[config.mk]
export PLATFORM = ihp-sg13g2
export DESIGN_NAME = if_fetch_flat
export DESIGN_NICKNAME = d
export VERILOG_FILES = /design/src/rtl/if_fetch_if.sv /design/src/rtl/if_fetch.sv /design/src/flat_wrapper.sv
export SDC_FILE = /design/constraint.sdc
export NUM_CORES = 1
export LEC_CHECK = 0
export BUFFER_PORTS_ARGS = -buffer_cell sg13g2_buf_4
export CORE_MARGIN = 20
export CORE_UTILIZATION = 60
export DETAILED_ROUTE_END_ITERATION = 8
export GPL_TIMING_DRIVEN = 0
export PLACE_DENSITY = 0.95
export RECOVER_POWER = 25
export SYNTH_ARGS = -nofsm -noshare
export SYNTH_HDL_FRONTEND = slang
export SYNTH_SLANG_ARGS = --single-unit
export TNS_END_PERCENT = 1
[constraint.sdc]
create_clock -name clk -period 2.6 [get_ports clk]
set_clock_uncertainty 0.1 [all_clocks]
set_input_delay 0.13 -clock clk [delete_from_list [all_inputs] [get_ports clk]]
set_output_delay 0.13 -clock clk [all_outputs]
set_load 0.01 [all_outputs]
[src/rtl/if_fetch_if.sv]
// ---------------------------------------------------------------------------
// if_fetch_if -- instruction-memory bus between the fetch stage and imem.
//
// Signals:
//   imem_req    fetch -> imem  request; held with imem_addr until acknowledged
//   imem_addr   fetch -> imem  32-bit address of the requested word
//   imem_ack    imem -> fetch  imem_rdata is valid this cycle
//   imem_rdata  imem -> fetch  returned instruction word
//
// Modports:
//   master  the fetch stage (drives request/address)
//   slave   the instruction memory (drives ack/data)
// ---------------------------------------------------------------------------
interface if_fetch_if;
    logic        imem_req;
    logic [31:0] imem_addr;
    logic        imem_ack;
    logic [31:0] imem_rdata;

    modport master (
        output imem_req,
        output imem_addr,
        input  imem_ack,
        input  imem_rdata
    );

    modport slave (
        input  imem_req,
        input  imem_addr,
        output imem_ack,
        output imem_rdata
    );
endinterface

[src/rtl/if_fetch.sv]
// ---------------------------------------------------------------------------
// if_fetch -- instruction fetch stage with IF/ID output register, one-entry
// skid buffer, redirect squashing and an imem acknowledge watchdog.
//
// Parameters:
//   RESET_PC  first fetch address after reset
//   ACK_MAX   consecutive un-acknowledged request cycles before imem_timeout
//
// Ports:
//   clk           rising-edge clock
//   reset         asynchronous active-low reset
//   StallD        decode stall; Instr/PC4 are consumed at an edge with StallD=0
//   redirect      taken branch/jump; fetch restarts at redirect_pc
//   redirect_pc   redirect target
//   imem          instruction-memory bus (if_fetch_if.master)
//   Instr, PC4    instruction and its address+4 toward decode
//   instr_valid   Instr/PC4 hold an unconsumed instruction
//   imem_timeout  one-cycle pulse after ACK_MAX cycles without an ack
//
// Build option:
//   IF_FETCH_MISALIGN_EN  when defined, a redirect target with nonzero low
//                         bits parks the stage in HALT (no requests) until
//                         reset. When undefined the low bits are ignored.
// ---------------------------------------------------------------------------
module if_fetch #(
    parameter logic [31:0] RESET_PC = 32'h0000_3000,
    parameter int unsigned ACK_MAX  = 8
) (
    input  logic        clk,
    input  logic        reset,
    input  logic        StallD,
    input  logic        redirect,
    input  logic [31:0] redirect_pc,
    if_fetch_if.master  imem,
    output logic [31:0] Instr,
    output logic [31:0] PC4,
    output logic        instr_valid,
    output logic        imem_timeout
);

    // Watchdog counts 0 .. ACK_MAX-1 and wraps when it fires.
    localparam int CNT_W = (ACK_MAX > 1) ? $clog2(ACK_MAX) : 1;
    localparam logic [CNT_W-1:0] CNT_WRAP = CNT_W'(ACK_MAX - 1);

`ifdef IF_FETCH_MISALIGN_EN
    typedef enum logic [1:0] {RUN, SQUASH, HALT} state_t;
`else
    typedef enum logic {RUN, SQUASH} state_t;
`endif

    state_t           state_reg, state_next;
    logic [31:0]      pc_reg, pc_next;
    logic [31:0]      target_reg, target_next;
    logic             req_reg, req_next;
    logic [31:0]      instr_reg, instr_next;
    logic [31:0]      pc4_reg, pc4_next;
    logic             valid_reg, valid_next;
    logic             skid_full_reg, skid_full_next;
    logic [31:0]      skid_instr_reg, skid_instr_next;
    logic [31:0]      skid_pc4_reg, skid_pc4_next;
    logic [CNT_W-1:0] cnt_reg, cnt_next;
    logic             timeout_reg, timeout_next;

    logic             complete;
    logic [31:0]      pc_plus4;
    logic [31:0]      redir_target;
    logic [31:0]      squash_target;

    // A handshake only counts while our own request is up; stray acks are ignored.
    assign complete = req_reg & imem.imem_ack;
    assign pc_plus4 = pc_reg + 32'd4;

`ifdef IF_FETCH_MISALIGN_EN
    // Keep the raw target so misalignment can be detected when it is applied.
    assign redir_target = redirect_pc;
`else
    assign redir_target = redirect_pc & 32'hFFFF_FFFC;
`endif

    // While squashing, a redirect arriving in the same cycle as the ack wins.
    assign squash_target = redirect ? redir_target : target_reg;

    always_comb begin
        state_next      = state_reg;
        pc_next         = pc_reg;
        target_next     = target_reg;
        req_next        = req_reg;
        instr_next      = instr_reg;
        pc4_next        = pc4_reg;
        valid_next      = valid_reg;
        skid_full_next  = skid_full_reg;
        skid_instr_next = skid_instr_reg;
        skid_pc4_next   = skid_pc4_reg;

        case (state_reg)
            RUN: begin
                if (redirect) begin
                    valid_next     = 1'b0;
                    skid_full_next = 1'b0;
                    if (req_reg && !imem.imem_ack) begin
                        // Request in flight: keep it on the bus, drop its data later.
                        state_next  = SQUASH;
                        target_next = redir_target;
                    end else begin
`ifdef IF_FETCH_MISALIGN_EN
                        if (|redir_target[1:0]) begin
                            state_next = HALT;
                            req_next   = 1'b0;
                        end else
`endif
                        begin
                            pc_next  = redir_target;
                            req_next = 1'b1;
                        end
                    end
                end else begin
                    if (valid_reg && !StallD) begin
                        // Decode takes the current word; refill skid first, then bus.
                        if (skid_full_reg) begin
                            instr_next     = skid_instr_reg;
                            pc4_next       = skid_pc4_reg;
                            skid_full_next = 1'b0;
                            if (complete) begin
                                skid_instr_next = imem.imem_rdata;
                                skid_pc4_next   = pc_plus4;
                                skid_full_next  = 1'b1;
                            end
                        end else if (complete) begin
                            instr_next = imem.imem_rdata;
                            pc4_next   = pc_plus4;
                        end else begin
                            valid_next = 1'b0;
                        end
                    end else if (!valid_reg) begin
                        if (complete) begin
                            instr_next = imem.imem_rdata;
                            pc4_next   = pc_plus4;
                            valid_next = 1'b1;
                        end
                    end else if (complete) begin
                        // Output slot held by a stalled decode: park the word.
                        skid_instr_next = imem.imem_rdata;
                        skid_pc4_next   = pc_plus4;
                        skid_full_next  = 1'b1;
                    end

                    if (complete) begin
                        pc_next = pc_plus4;
                    end
                    // Only fetch while there is somewhere to put the answer.
                    req_next = ~skid_full_next;
                end
            end

            SQUASH: begin
                valid_next     = 1'b0;
                skid_full_next = 1'b0;
                if (redirect) begin
                    target_next = redir_target;
                end
                if (complete) begin
                    state_next = RUN;
`ifdef IF_FETCH_MISALIGN_EN
                    if (|squash_target[1:0]) begin
                        state_next = HALT;
                        req_next   = 1'b0;
                    end else
`endif
                    begin
                        pc_next  = squash_target;
                        req_next = 1'b1;
                    end
                end
            end

`ifdef IF_FETCH_MISALIGN_EN
            HALT: begin
                req_next       = 1'b0;
                valid_next     = 1'b0;
                skid_full_next = 1'b0;
            end
`endif

            default: begin
                state_next = RUN;
            end
        endcase
    end

    // Watchdog: the request stays on the bus; only the pulse reports the stall.
    always_comb begin
        cnt_next     = '0;
        timeout_next = 1'b0;
        if (req_reg && !imem.imem_ack) begin
            if (cnt_reg == CNT_WRAP) begin
                timeout_next = 1'b1;
            end else begin
                cnt_next = cnt_reg + CNT_W'(1);
            end
        end
    end

    always_ff @(posedge clk or negedge reset) begin
        if (!reset) begin
            state_reg      <= RUN;
            pc_reg         <= RESET_PC;
            target_reg     <= RESET_PC;
            req_reg        <= 1'b0;
            instr_reg      <= '0;
            pc4_reg        <= RESET_PC;
            valid_reg      <= 1'b0;
            skid_full_reg  <= 1'b0;
            skid_instr_reg <= '0;
            skid_pc4_reg   <= '0;
            cnt_reg        <= '0;
            timeout_reg    <= 1'b0;
        end else begin
            state_reg      <= state_next;
            pc_reg         <= pc_next;
            target_reg     <= target_next;
            req_reg        <= req_next;
            instr_reg      <= instr_next;
            pc4_reg        <= pc4_next;
            valid_reg      <= valid_next;
            skid_full_reg  <= skid_full_next;
            skid_instr_reg <= skid_instr_next;
            skid_pc4_reg   <= skid_pc4_next;
            cnt_reg        <= cnt_next;
            timeout_reg    <= timeout_next;
        end
    end

    assign imem.imem_req  = req_reg;
    assign imem.imem_addr = pc_reg;
    assign Instr          = instr_reg;
    assign PC4            = pc4_reg;
    assign instr_valid    = valid_reg;
    assign imem_timeout   = timeout_reg;

endmodule
[src/flat_wrapper.sv]
// flat-port wrapper written by rule: the top's interface ports become plain ports
module if_fetch_flat 
#(
    parameter logic [31:0] RESET_PC = 32'h0000_3000,
    parameter int unsigned ACK_MAX  = 8
)
  (clk, reset, StallD, redirect, redirect_pc, Instr, PC4, instr_valid, imem_timeout, imem_imem_req, imem_imem_addr, imem_imem_ack, imem_imem_rdata);
  if_fetch_if imem_i ();
  input  logic clk;
  input  logic reset;
  input  logic StallD;
  input  logic redirect;
  input  logic [31:0] redirect_pc;
  output logic [31:0] Instr;
  output logic [31:0] PC4;
  output logic instr_valid;
  output logic imem_timeout;
  output wire logic [$bits(imem_i.imem_req)-1:0] imem_imem_req;
  output wire logic [$bits(imem_i.imem_addr)-1:0] imem_imem_addr;
  input wire logic [$bits(imem_i.imem_ack)-1:0] imem_imem_ack;
  input wire logic [$bits(imem_i.imem_rdata)-1:0] imem_imem_rdata;
  assign imem_imem_req = imem_i.imem_req;
  assign imem_imem_addr = imem_i.imem_addr;
  assign imem_i.imem_ack = imem_imem_ack;
  assign imem_i.imem_rdata = imem_imem_rdata;
  if_fetch #(.RESET_PC(RESET_PC), .ACK_MAX(ACK_MAX)) u_core (.clk(clk), .reset(reset), .StallD(StallD), .redirect(redirect), .redirect_pc(redirect_pc), .imem(imem_i), .Instr(Instr), .PC4(PC4), .instr_valid(instr_valid), .imem_timeout(imem_timeout));
endmodule
==> results of run 1 <==
## routing by layer
metal / track usage (%) / part of all wire [%] / vias up / wire length (um)
Metal1: - / - / 4139 / -
Metal2: 41.10 / 48 / 4603 / 24890
Metal3: 21.12 / 40 / 804 / 20350
Metal4: 2.106 / 12 / 33 / 5982
Metal5: 0 / 0.54 / - / 277
## timing repair
action                                  in CTS  in global routing
endpoints found under the hold margin      127                  0
hold buffers                                64                  0
endpoints found under the setup margin       0                  0
## synth_stat cells (3+ instances only)
| cell type | n | share of area (%) |
|---|---|---|
| a221oi_1 | 27 | 2.3 |
| buf_2 | 35 | 1.8 |
| nand2b_1 | 7 | 0.37 |
| inv_1 | 52 | 1.6 |
| buf_8 | 5 | 0.69 |
| xor2_1 | 12 | 1.0 |
| nor3_1 | 6 | 0.32 |
| xnor2_1 | 19 | 1.6 |
| nand4_1 | 15 | 0.95 |
| nand3_1 | 25 | 1.3 |
| and2_1 | 13 | 0.69 |
| o21ai_1 | 88 | 4.6 |
| a21oi_1 | 47 | 2.5 |
| and4_1 | 3 | 0.25 |
| nor4_1 | 7 | 0.44 |
| mux2_1 | 70 | 7.4 |
| a21o_1 | 14 | 1.0 |
| a22oi_1 | 67 | 4.2 |
| dfrbpq_1 | 200 | 57 |
| nand2_1 | 73 | 3.1 |
| buf_4 | 6 | 0.51 |
| and3_1 | 11 | 0.81 |
| nor2_1 | 60 | 2.5 |
| or2_1 | 4 | 0.21 |
| buf_1 | 37 | 1.6 |
## final cells by class
class                           count  area share, %
Multi-Input combinational cell    583          27.79
Clock buffer                       49          6.595
Buffer                             83          3.469
Clock inverter                      8         0.1909
Sequential cell                   200          42.96
Timing Repair Buffer              316          17.76
Inverter                           52          1.241
## per-stage QoR
step / instance area (um2) / std cells / power [mW] / util (%) / worst slack, ns
floorplan: 17210 / 918 / 6.070 / - / 1.179
global placement: 19580 / 1081 / 6.826 / 69.66 / 0.8456
detailed placement: 20220 / 1170 / 6.979 / 71.96 / 0.1610
CTS: 22810 / 1291 / 9.873 / 81.19 / 0.1552
global route: 22810 / 1291 / 10.26 / 81.16 / 0.01589
finish: 22810 / 1291 / 10.01 / 81.16 / 0.07809
## power by group through the flow
stage | registers [mW] | clock network, mW | logic (mW)
6_report | 5.42 | 2.85 | 1.74
5_1_grt | 5.46 | 2.94 | 1.85
4_1_cts | 5.39 | 2.79 | 1.69
3_5_place_dp | 5.41 | 0 | 1.57
3_3_place_gp | 5.37 | 0 | 1.46
2_1_floorplan | 5.37 | 0 | 0.695
## cell families (layout without fill, tap and decap cells)
group,Yosys count,after routing,synth area share [%]
buffers and inverters,135,508,6.242
AND/OR/NAND/NOR,238,238,12.08
XOR/XNOR,31,31,2.615
AO/OA/AOI/OAI,244,244,14.74
flip-flops,200,200,56.94
multiplexers,70,70,7.381
## worst max-delay path, delay by kind of cell (launching register included)
family	cells	cell delay (ns)
AND/OR/NAND/NOR	3	0.32
multiplexers	1	0.27
flip-flops	1	0.18
buffers and inverters	9	1.52
## final timing paths
check                                      from                         to  slack [ns]  cells after the start
setup / recovery           u_core.imem.imem_req  u_core.skid_instr_reg[16]        0.08                     13
hold / removal                         redirect  u_core.imem.imem_addr[20]        0.10                      5
setup reg to reg           u_core.imem.imem_req  u_core.skid_instr_reg[16]        0.08                     13
hold reg to reg            u_core.target_reg[1]       u_core.target_reg[1]        0.18                      1
max in group asynchronous                 reset    u_core.skid_pc4_reg[26]        1.43                      5
min in group asynchronous                 reset    u_core.skid_pc4_reg[22]        0.16                      2
==> impl_metrics.env, run 1 <==
export IMPL_switching_power_mw=2.257
export IMPL_slew_headroom_pct=86.06
export IMPL_syn_nets=987
export IMPL_crit_slowest_cell="buf_1"
export IMPL_numPortBuffers=163
export IMPL_grt_pass1_wl_um=75840
export IMPL_drt_first_pass_iters=5
export IMPL_antenna_found_initial=0
export IMPL_grt_pass1_vias=9259
export IMPL_grt_max_degree=17
export IMPL_rows=44
export IMPL_io_pins=168
export IMPL_tightest_slew_ns=0.3496
export IMPL_syn_to_final_growth_pct=32.52
export IMPL_cpPeakStageDelay_ns=0.27
export IMPL_path_class="flop to flop"
export IMPL_holdWs_ns=0.1039
export IMPL_avgSynthCellArea_um2=18.75
export IMPL_status="complete, but fails checks"
export IMPL_wire_per_inst_um=39.89
export IMPL_setup_viol=0
export IMPL_cts_tree="built"
export IMPL_nets=1354
export IMPL_critical_path_arrival_ns=2.66
export IMPL_violations="max-fanout violations"
export IMPL_ys_types=33
export IMPL_pwr_share_comb_pct=17.4
export IMPL_num_tap_cells=0
export IMPL_clock_latency_ns=0.37
export IMPL_totalWireLength_um=51490
export IMPL_track_usage_pct=15.42
export IMPL_crit_chain="buf_2, buf_1, and2_1, buf_2, nand2_1, buf_2, buf_1, or2_1, buf_4, buf_1, buf_4, buf_1, mux2_1"
export IMPL_synth_cells=918
export IMPL_p_leak_nw=573.0
export IMPL_gp_congestion=0.5642
export IMPL_ctsResizeCount=0
export IMPL_grt_overflow_total=0
export IMPL_cts_root_buf="buf_8"
export IMPL_swShare_pct=22.55
export IMPL_die_h_um=209.4
export IMPL_hold_viol=0
export IMPL_path_max_fanout=8
export IMPL_htreeDepth=5
export IMPL_final_common_cell="dfrbpq_1"
export IMPL_antenna_cells=0
export IMPL_max_cap_violations=0
export IMPL_pwr_share_clk_pct=28.5
export IMPL_drv_fanout=1
export IMPL_netlist_area_um2=17210
export IMPL_cts_buffers=49
export IMPL_final_cell_mix="dfrbpq_1, buf_4, buf_1, o21ai_1, nand2_1"
export IMPL_cts_setup_buffers=0
export IMPL_post_route_min_period_ns=2.522
export IMPL_ant_nets=0
export IMPL_dp_hpwl_um=34800
export IMPL_start_util_pct=61.24
export IMPL_ys_flop_type="dfrbpq_1"
export IMPL_ir_worst_vdd_v=0.007482
export IMPL_intPower_mw=7.752
export IMPL_numClockSinks=200
export IMPL_end_kind="flop"
export IMPL_clk_pin_slew_ns=0.03
export IMPL_yosysSeqAreaShare_pct=56.94
export IMPL_drc=0
export IMPL_sequentialPowerShare_pct=54.2
export IMPL_drv_slew=0
export IMPL_cp_common_cell="buf_1"
export IMPL_worstHoldPathType="primary input to flop"
export IMPL_cts_path_max_buffers=3
export IMPL_drive_above_1_share_pct=20.60
export IMPL_vias=9579
export IMPL_crit_required_ns=2.74
export IMPL_multiInputGateArea_um2=6338
export IMPL_fp_dieArea_um2=43830
export IMPL_yosys_register_bits=200
export IMPL_ys_warn_count=1
export IMPL_die_x_um=209.4
export IMPL_worstSetupStartpointType="flop"
export IMPL_fillerInstances=878
export IMPL_detail_route_iter0_violations=1062
export IMPL_core_um2=28100
export IMPL_period_share_pct=97.00
export IMPL_rsz0062_at_grt="false"
export IMPL_p_per_area_nw_per_um2=438.9
export IMPL_seq_area_um2=9798
export IMPL_via_per_inst=7.420
export IMPL_finalSetupTns_ns=0
export IMPL_fmax_mhz=396.5
Note: power is estimated with default switching activity, not from simulation.
==> run 2, diff against run 1 <==
--- a/config.mk
+++ b/config.mk
@@ -5,12 +5,13 @@
 export SDC_FILE = /design/constraint.sdc
 export NUM_CORES = 1
 export LEC_CHECK = 0
+export ABC_AREA = 1
 export BUFFER_PORTS_ARGS = -buffer_cell sg13g2_buf_4
 export CORE_MARGIN = 20
-export CORE_UTILIZATION = 60
+export CORE_UTILIZATION = 50
 export DETAILED_ROUTE_END_ITERATION = 8
 export GPL_TIMING_DRIVEN = 0
-export PLACE_DENSITY = 0.95
+export PLACE_DENSITY = 0.82
 export RECOVER_POWER = 25
 export SYNTH_ARGS = -nofsm -noshare
 export SYNTH_HDL_FRONTEND = slang
==> run 2 against run 1 <==
  * Final cell count grew 2.4%
  * The flow still finishes with violations (max-fanout violations)
  * Synthesized area shrank 3.3%
  * Clock-buffer cell count unchanged
  * Synthesized cell count is 0.65% higher
  * Wire length is 19% lower
  * Cell area shrank 1.6%
  * Via count decreased by 11%
  * Global-route usage shrank 4.4 points
  * Die area is 13% higher
  * Total power is 28% higher
  * Register-to-register slack better by 0.03 ns
==> impl_metrics.env, run 2 <==
export IMPL_wire_per_inst_um=31.40
export IMPL_tightest_slew_ns=0.3257
export IMPL_die_x_um=222.5
export IMPL_status="complete, but fails checks"
export IMPL_hold_viol=0
export IMPL_synth_cells=924
export IMPL_worstHoldPathType="primary input to flop"
export IMPL_drv_fanout=1
export IMPL_antenna_cells=0
export IMPL_crit_required_ns=2.75
export IMPL_multiInputGateArea_um2=5835
export IMPL_place_ws_ns=0.02660
export IMPL_synth_top_area_cell="dfrbpq_1"
export IMPL_gp_congestion=0.5172
export IMPL_final_common_cell="dfrbpq_1"
export IMPL_critical_path_arrival_ns=2.64
export IMPL_p_leak_nw=811.1
export IMPL_pwr_share_comb_pct=26.8
export IMPL_drv_slew=0
export IMPL_core_um2=32320
export IMPL_cts_buffers=49
export IMPL_grt_max_degree=17
export IMPL_pwr_share_clk_pct=21.8
export IMPL_worstSetupStartpointType="flop"
export IMPL_drc=0
export IMPL_ant_nets=0
export IMPL_numClockSinks=200
export IMPL_numPortBuffers=164
export IMPL_ys_types=27
export IMPL_synth_common_cells="dfrbpq_1, a21oi_1, nand2_1"
export IMPL_grt_pass1_vias=8603
export IMPL_syn_nets=993
export IMPL_vias=8550
export IMPL_rows=47
export IMPL_swShare_pct=25.99
export IMPL_fin_util_pct=69.43
export IMPL_yosys_register_bits=200
export IMPL_netlist_area_um2=16650
export IMPL_post_route_min_period_ns=2.489
export IMPL_ys_warn_count=1
export IMPL_cts_root_buf="buf_8"
export IMPL_path_max_fanout=6
export IMPL_seq_area_um2=9801
export IMPL_nets=1385
export IMPL_drive_above_1_share_pct=18.00
export IMPL_fmax_mhz=401.7
export IMPL_fp_dieArea_um2=49500
export IMPL_setup_viol=0
export IMPL_yosysSeqAreaShare_pct=58.86
export IMPL_grt_overflow_total=0
export IMPL_track_usage_pct=11.00
export IMPL_switching_power_mw=3.339
export IMPL_ir_worst_vdd_v=0.009665
export IMPL_sequentialPowerShare_pct=51.4
export IMPL_setup_slack_ns=0.1109
export IMPL_wl_metal2_um=21700
export IMPL_slew_headroom_pct=87.01
export IMPL_holdWs_ns=0.04743
export IMPL_period_share_pct=95.74
export IMPL_path_class="flop to flop"
export IMPL_r2r_slack_ns=0.11
export IMPL_intPower_mw=9.509
export IMPL_start_util_pct=51.51
export IMPL_via_per_inst=6.467
export IMPL_wl_metal3_um=17880
export IMPL_die_h_um=222.5
export IMPL_violations="max-fanout violations"
export IMPL_htreeDepth=5
export IMPL_drt_first_pass_iters=5
export IMPL_p_per_area_nw_per_um2=572.6
export IMPL_max_cap_violations=0
export IMPL_detail_route_iter0_violations=596
export IMPL_cts_path_max_buffers=3
export IMPL_yosys_top_cells_area="dfrbpq_1, mux2_1, a21oi_1"
export IMPL_clk_pin_slew_ns=0.03
export IMPL_cts_tree="built"
export IMPL_num_tap_cells=0
export IMPL_clock_latency_ns=0.37
export IMPL_final_cell_mix="dfrbpq_1, buf_1, buf_4, inv_1, a21oi_1"
export IMPL_synth_top_cell_area_share_pct=58.86
export IMPL_ys_flop_type="dfrbpq_1"
export IMPL_dp_hpwl_um=30950
export IMPL_avgSynthCellArea_um2=18.02
export IMPL_end_kind="flop"
export IMPL_totalWireLength_um=41510
export IMPL_grt_pass1_wl_um=61700
export IMPL_syn_to_final_growth_pct=34.78
export IMPL_wl_metal4_um=1930
export IMPL_fillerInstances=1429
export IMPL_synth_most_common_cell="dfrbpq_1"
export IMPL_antenna_found_initial=0
export IMPL_io_pins=168
-- run 2: cell types whose count changed after synthesis, moves of 18 or more --
cell     delta
o21ai_1    -18
buf_2      -34
inv_1      +35
buf_1      +20
nor2_1     +23
a21oi_1    +44
-- run 2: cell type report --
type	count	area share, %
Sequential cell	200	43.68
Buffer	64	2.353
Multi-Input combinational cell	571	26.00
Clock buffer	49	6.703
Clock inverter	8	0.1941
Inverter	89	2.175
Timing Repair Buffer	341	18.89
-- run 2: final timing paths --
path / start / end / depth (start not counted)
min in group asynchronous: reset / u_core.imem.imem_addr[8] / 2
worst max-delay path: u_core.imem.imem_addr[2] / u_core.PC4[29] / 15
worst max register to register: u_core.imem.imem_addr[2] / u_core.PC4[29] / 15
worst min register to register: u_core.cnt_reg[0] / u_core.cnt_reg[0] / 1
max in group asynchronous: reset / u_core.target_reg[19] / 5
worst min-delay path: redirect / u_core.imem.imem_addr[2] / 5
-- run 2: power groups by stage --
stage,clock network [mW],registers (mW),logic (mW)
3_3_place_gp,0,6.56,3.14
6_report,2.80,6.60,3.44
5_1_grt,2.93,6.70,3.76
4_1_cts,2.80,6.58,3.41
3_5_place_dp,0,6.60,3.31
2_1_floorplan,0,6.60,1.54
-- run 2: critical path, cell delays in order, from the launching register on --
cell and delay (ns):
dfrbpq_2 0.21, nand2_2 0.07, nor3_2 0.10, nand4_1 0.15, buf_4 0.12, nor3_2 0.18
nand4_1 0.18, buf_4 0.12, nor3_2 0.17, nand4_1 0.15, buf_4 0.12, nor3_2 0.19
nand2_2 0.11, xnor2_1 0.18, o21ai_1 0.13, nand2_1 0.07
-- run 2: timing repair --
action	CTS	global route
setup endpoints to repair	0	17
setup buffers	0	22
hold buffers	64	0
endpoints found under the hold margin	123	0
gates resized for setup	0	2
-- run 2: cells by family (layout without fill, tap and decap cells) --
| kind of cell | after synthesis | in the layout | synth area share, % |
|---|---|---|---|
| AO/OA/AOI/OAI | 258 | 258 | 15.78 |
| flip-flops | 200 | 200 | 58.86 |
| XOR/XNOR | 13 | 13 | 1.134 |
| multiplexers | 60 | 60 | 6.540 |
| buffers and inverters | 153 | 551 | 6.104 |
| AND/OR/NAND/NOR | 240 | 240 | 11.59 |
-- run 2: metal layers --
layer / vias up / GRT usage (%)
Metal2: 4082 / 27.91
Metal4: 2 / 0.3585
Metal5: - / 0
Metal1: 4148 / -
Metal3: 318 / 16.94
-- run 2: stage by stage --
step	setup TNS [ns]	power, mW	cells	instance area [um2]
after floorplan	0	8.137	924	16650
after global placement	0	9.699	1088	19030
after detailed placement	0	9.911	1178	19680
after CTS	0	12.79	1299	22280
after global routing	-0.07816	13.39	1322	22440
final	0	12.85	1322	22440
==> run 3, diff against run 2 <==
--- a/config.mk
+++ b/config.mk
@@ -8,10 +8,10 @@
 export ABC_AREA = 1
 export BUFFER_PORTS_ARGS = -buffer_cell sg13g2_buf_4
 export CORE_MARGIN = 20
-export CORE_UTILIZATION = 50
+export CORE_UTILIZATION = 55
 export DETAILED_ROUTE_END_ITERATION = 8
 export GPL_TIMING_DRIVEN = 0
-export PLACE_DENSITY = 0.82
+export PLACE_DENSITY = 0.81
 export RECOVER_POWER = 25
 export SYNTH_ARGS = -nofsm -noshare
 export SYNTH_HDL_FRONTEND = slang
==> run 3 against run 2 <==
  * The run still ends with max-fanout violations unresolved
  * Die area decreased by 7.5%
  * Clock-buffer cell count unchanged
  * Clock power about the same
  * Flip-flop and latch count unchanged
  * Critical endpoint is now u_core.PC4[31]
  * Largest power group unchanged
==> impl_metrics.env, run 3 (same netlist as run 2, synthesis figures left out) <==
export IMPL_use_metal3_pct=18.76
export IMPL_slew_headroom_pct=86.06
export IMPL_track_usage_pct=12.18
export IMPL_via_per_inst=6.473
export IMPL_drt_first_pass_iters=4
export IMPL_vias=8532
export IMPL_wire_per_inst_um=31.86
export IMPL_status="complete, but fails checks"
export IMPL_p_per_area_nw_per_um2=572.1
export IMPL_place_ws_ns=0.01164
export IMPL_num_tap_cells=0
export IMPL_rsz0062_at_grt="true"
export IMPL_core_um2=29560
export IMPL_io_pins=168
export IMPL_cts_root_buf="buf_8"
export IMPL_drv_fanout=1
export IMPL_post_route_min_period_ns=2.455
export IMPL_worstHoldPathType="primary input to flop"
export IMPL_critical_path_arrival_ns=2.62
export IMPL_crit_required_ns=2.76
export IMPL_ir_worst_vdd_v=0.01030
export IMPL_path_class="flop to flop"
export IMPL_max_cap_violations=0
export IMPL_holdWs_ns=0.04069
export IMPL_crit_chain="nand2_2, nor3_2, nand4_1, buf_4, nor3_2, nand4_1, buf_4, nor3_2, nand4_1, buf_4, nor3_2, buf_1, nand4_1, nand2_2, nand2_2, nand2_2, nand2_2"
export IMPL_fp_dieArea_um2=45790
export IMPL_detail_route_iter0_violations=522
export IMPL_metal2_usage_pct=31.07
export IMPL_crit_slowest_cell="dfrbpq_2"
export IMPL_violations="max-fanout violations"
export IMPL_drc=0
export IMPL_ant_nets=0
export IMPL_clk_pin_slew_ns=0.03
export IMPL_cts_tree="built"
export IMPL_grt_max_degree=17
export IMPL_critPathTopFamily="simple AND/OR/NAND/NOR gates"
export IMPL_drive_above_1_share_pct=18.21
export IMPL_end_kind="flop"
export IMPL_worstSetupStartpointType="flop"
export IMPL_die_h_um=214.0
export IMPL_p_leak_nw=649.9
export IMPL_setup_slack_ns=0.1454
export IMPL_instances_no_fill=1318
export IMPL_grt_pass1_vias=8663
export IMPL_setup_viol=0
export IMPL_final_common_cell="dfrbpq_1"
export IMPL_clock_latency_ns=0.37
export IMPL_fmax_mhz=407.4
export IMPL_dp_hpwl_um=31260
export IMPL_antenna_found_initial=0
export IMPL_totalWireLength_um=41990
export IMPL_cpPeakStageDelay_ns=0.22
export IMPL_htreeDepth=5
export IMPL_rows=45
export IMPL_antenna_cells=0
export IMPL_syn_to_final_growth_pct=34.69
export IMPL_path_max_fanout=6
export IMPL_grt_busiest_layer="Metal2"
export IMPL_tightest_slew_ns=0.3495
export IMPL_gp_congestion=0.5173
export IMPL_drv_slew=0
export IMPL_period_share_pct=94.41
export IMPL_cts_buffers=49
export IMPL_grt_overflow_total=0
export IMPL_placedCellCount=1183
export IMPL_metal4_usage_pct=0.2826
export IMPL_hold_viol=0
export IMPL_cp_common_cell="nand2_2"
export IMPL_numClockSinks=200
export IMPL_final_cell_mix="dfrbpq_1, buf_4, buf_1, inv_1, a21oi_1"
export IMPL_cts_path_max_buffers=3
export IMPL_worst_path_buf_inv=4
export IMPL_numPortBuffers=164
export IMPL_die_x_um=214.0
export IMPL_grt_pass1_wl_um=63240
export IMPL_nets=1381
export IMPL_start_util_pct=56.33
run 3: final timing paths:
| kind | cells after the start | endpoint | slack (ns) | from |
|---|---|---|---|---|
| setup / recovery | 17 | u_core.PC4[31] | 0.15 | u_core.imem.imem_addr[2] |
| hold / removal | 4 | u_core.imem.imem_addr[12] | 0.04 | redirect |
| setup reg to reg | 17 | u_core.PC4[31] | 0.15 | u_core.imem.imem_addr[2] |
| hold reg to reg | 1 | u_core.cnt_reg[0] | 0.17 | u_core.cnt_reg[0] |
| max in group asynchronous | 6 | u_core.Instr[16] | 1.27 | reset |
| min in group asynchronous | 3 | u_core.skid_pc4_reg[4] | 0.29 | reset |
run 3: where the power goes:
part	internal [mW]	switching (mW)
Clock	1.84	0.930
Combinational	1.62	1.82
Sequential	6.04	0.575
run 3: stage by stage:
| step | power, mW | TNS (ns) | instance area [um2] | util, % |
|---|---|---|---|---|
| after global routing | 13.37 | -0.1706 | 22420 | 75.87 |
| final | 12.83 | 0 | 22420 | 75.87 |
| after CTS | 12.79 | -0.02704 | 22320 | 75.52 |
| after floorplan | 8.137 | 0 | 16650 | - |
| after global placement | 9.683 | 0 | 19030 | 64.38 |
| after detailed placement | 9.918 | 0 | 19720 | 66.72 |
run 3: worst reg2reg max path, stage delays in order, from the launching register on:
cell	delay [ns]
dfrbpq_2	0.22
nand2_2	0.09
nor3_2	0.14
nand4_1	0.14
buf_4	0.12
nor3_2	0.18
nand4_1	0.17
buf_4	0.12
nor3_2	0.15
nand4_1	0.13
buf_4	0.12
nor3_2	0.19
buf_1	0.12
nand4_1	0.14
nand2_2	0.09
nand2_2	0.05
nand2_2	0.03
nand2_2	0.03
run 3: repair_timing:
item | CTS | global route
gates cloned | 0 | 0
setup endpoints to repair | 3 | 15
setup buffers | 1 | 13
hold endpoints to repair | 122 | 0
pin swaps | 2 | 8
hold buffers | 64 | 0
resized for setup | 0 | 3
run 3: final cells by class:
class / count / area [um2]
Timing Repair Buffer: 337 / 4220
Clock inverter: 8 / 43.55
Fill cell: 1169 / 7132
Buffer: 64 / 528.0
Inverter: 89 / 488.1
Multi-Input combinational cell: 571 / 5839
Clock buffer: 49 / 1504
Sequential cell: 200 / 9801
run 3: routing by layer:
| metal | part of all wire, % | wire length (um) |
|---|---|---|
| Metal2 | 52 | 21870 |
| Metal3 | 44 | 18310 |
| Metal4 | 4.3 | 1807 |
| Metal5 | 0 | 0 |
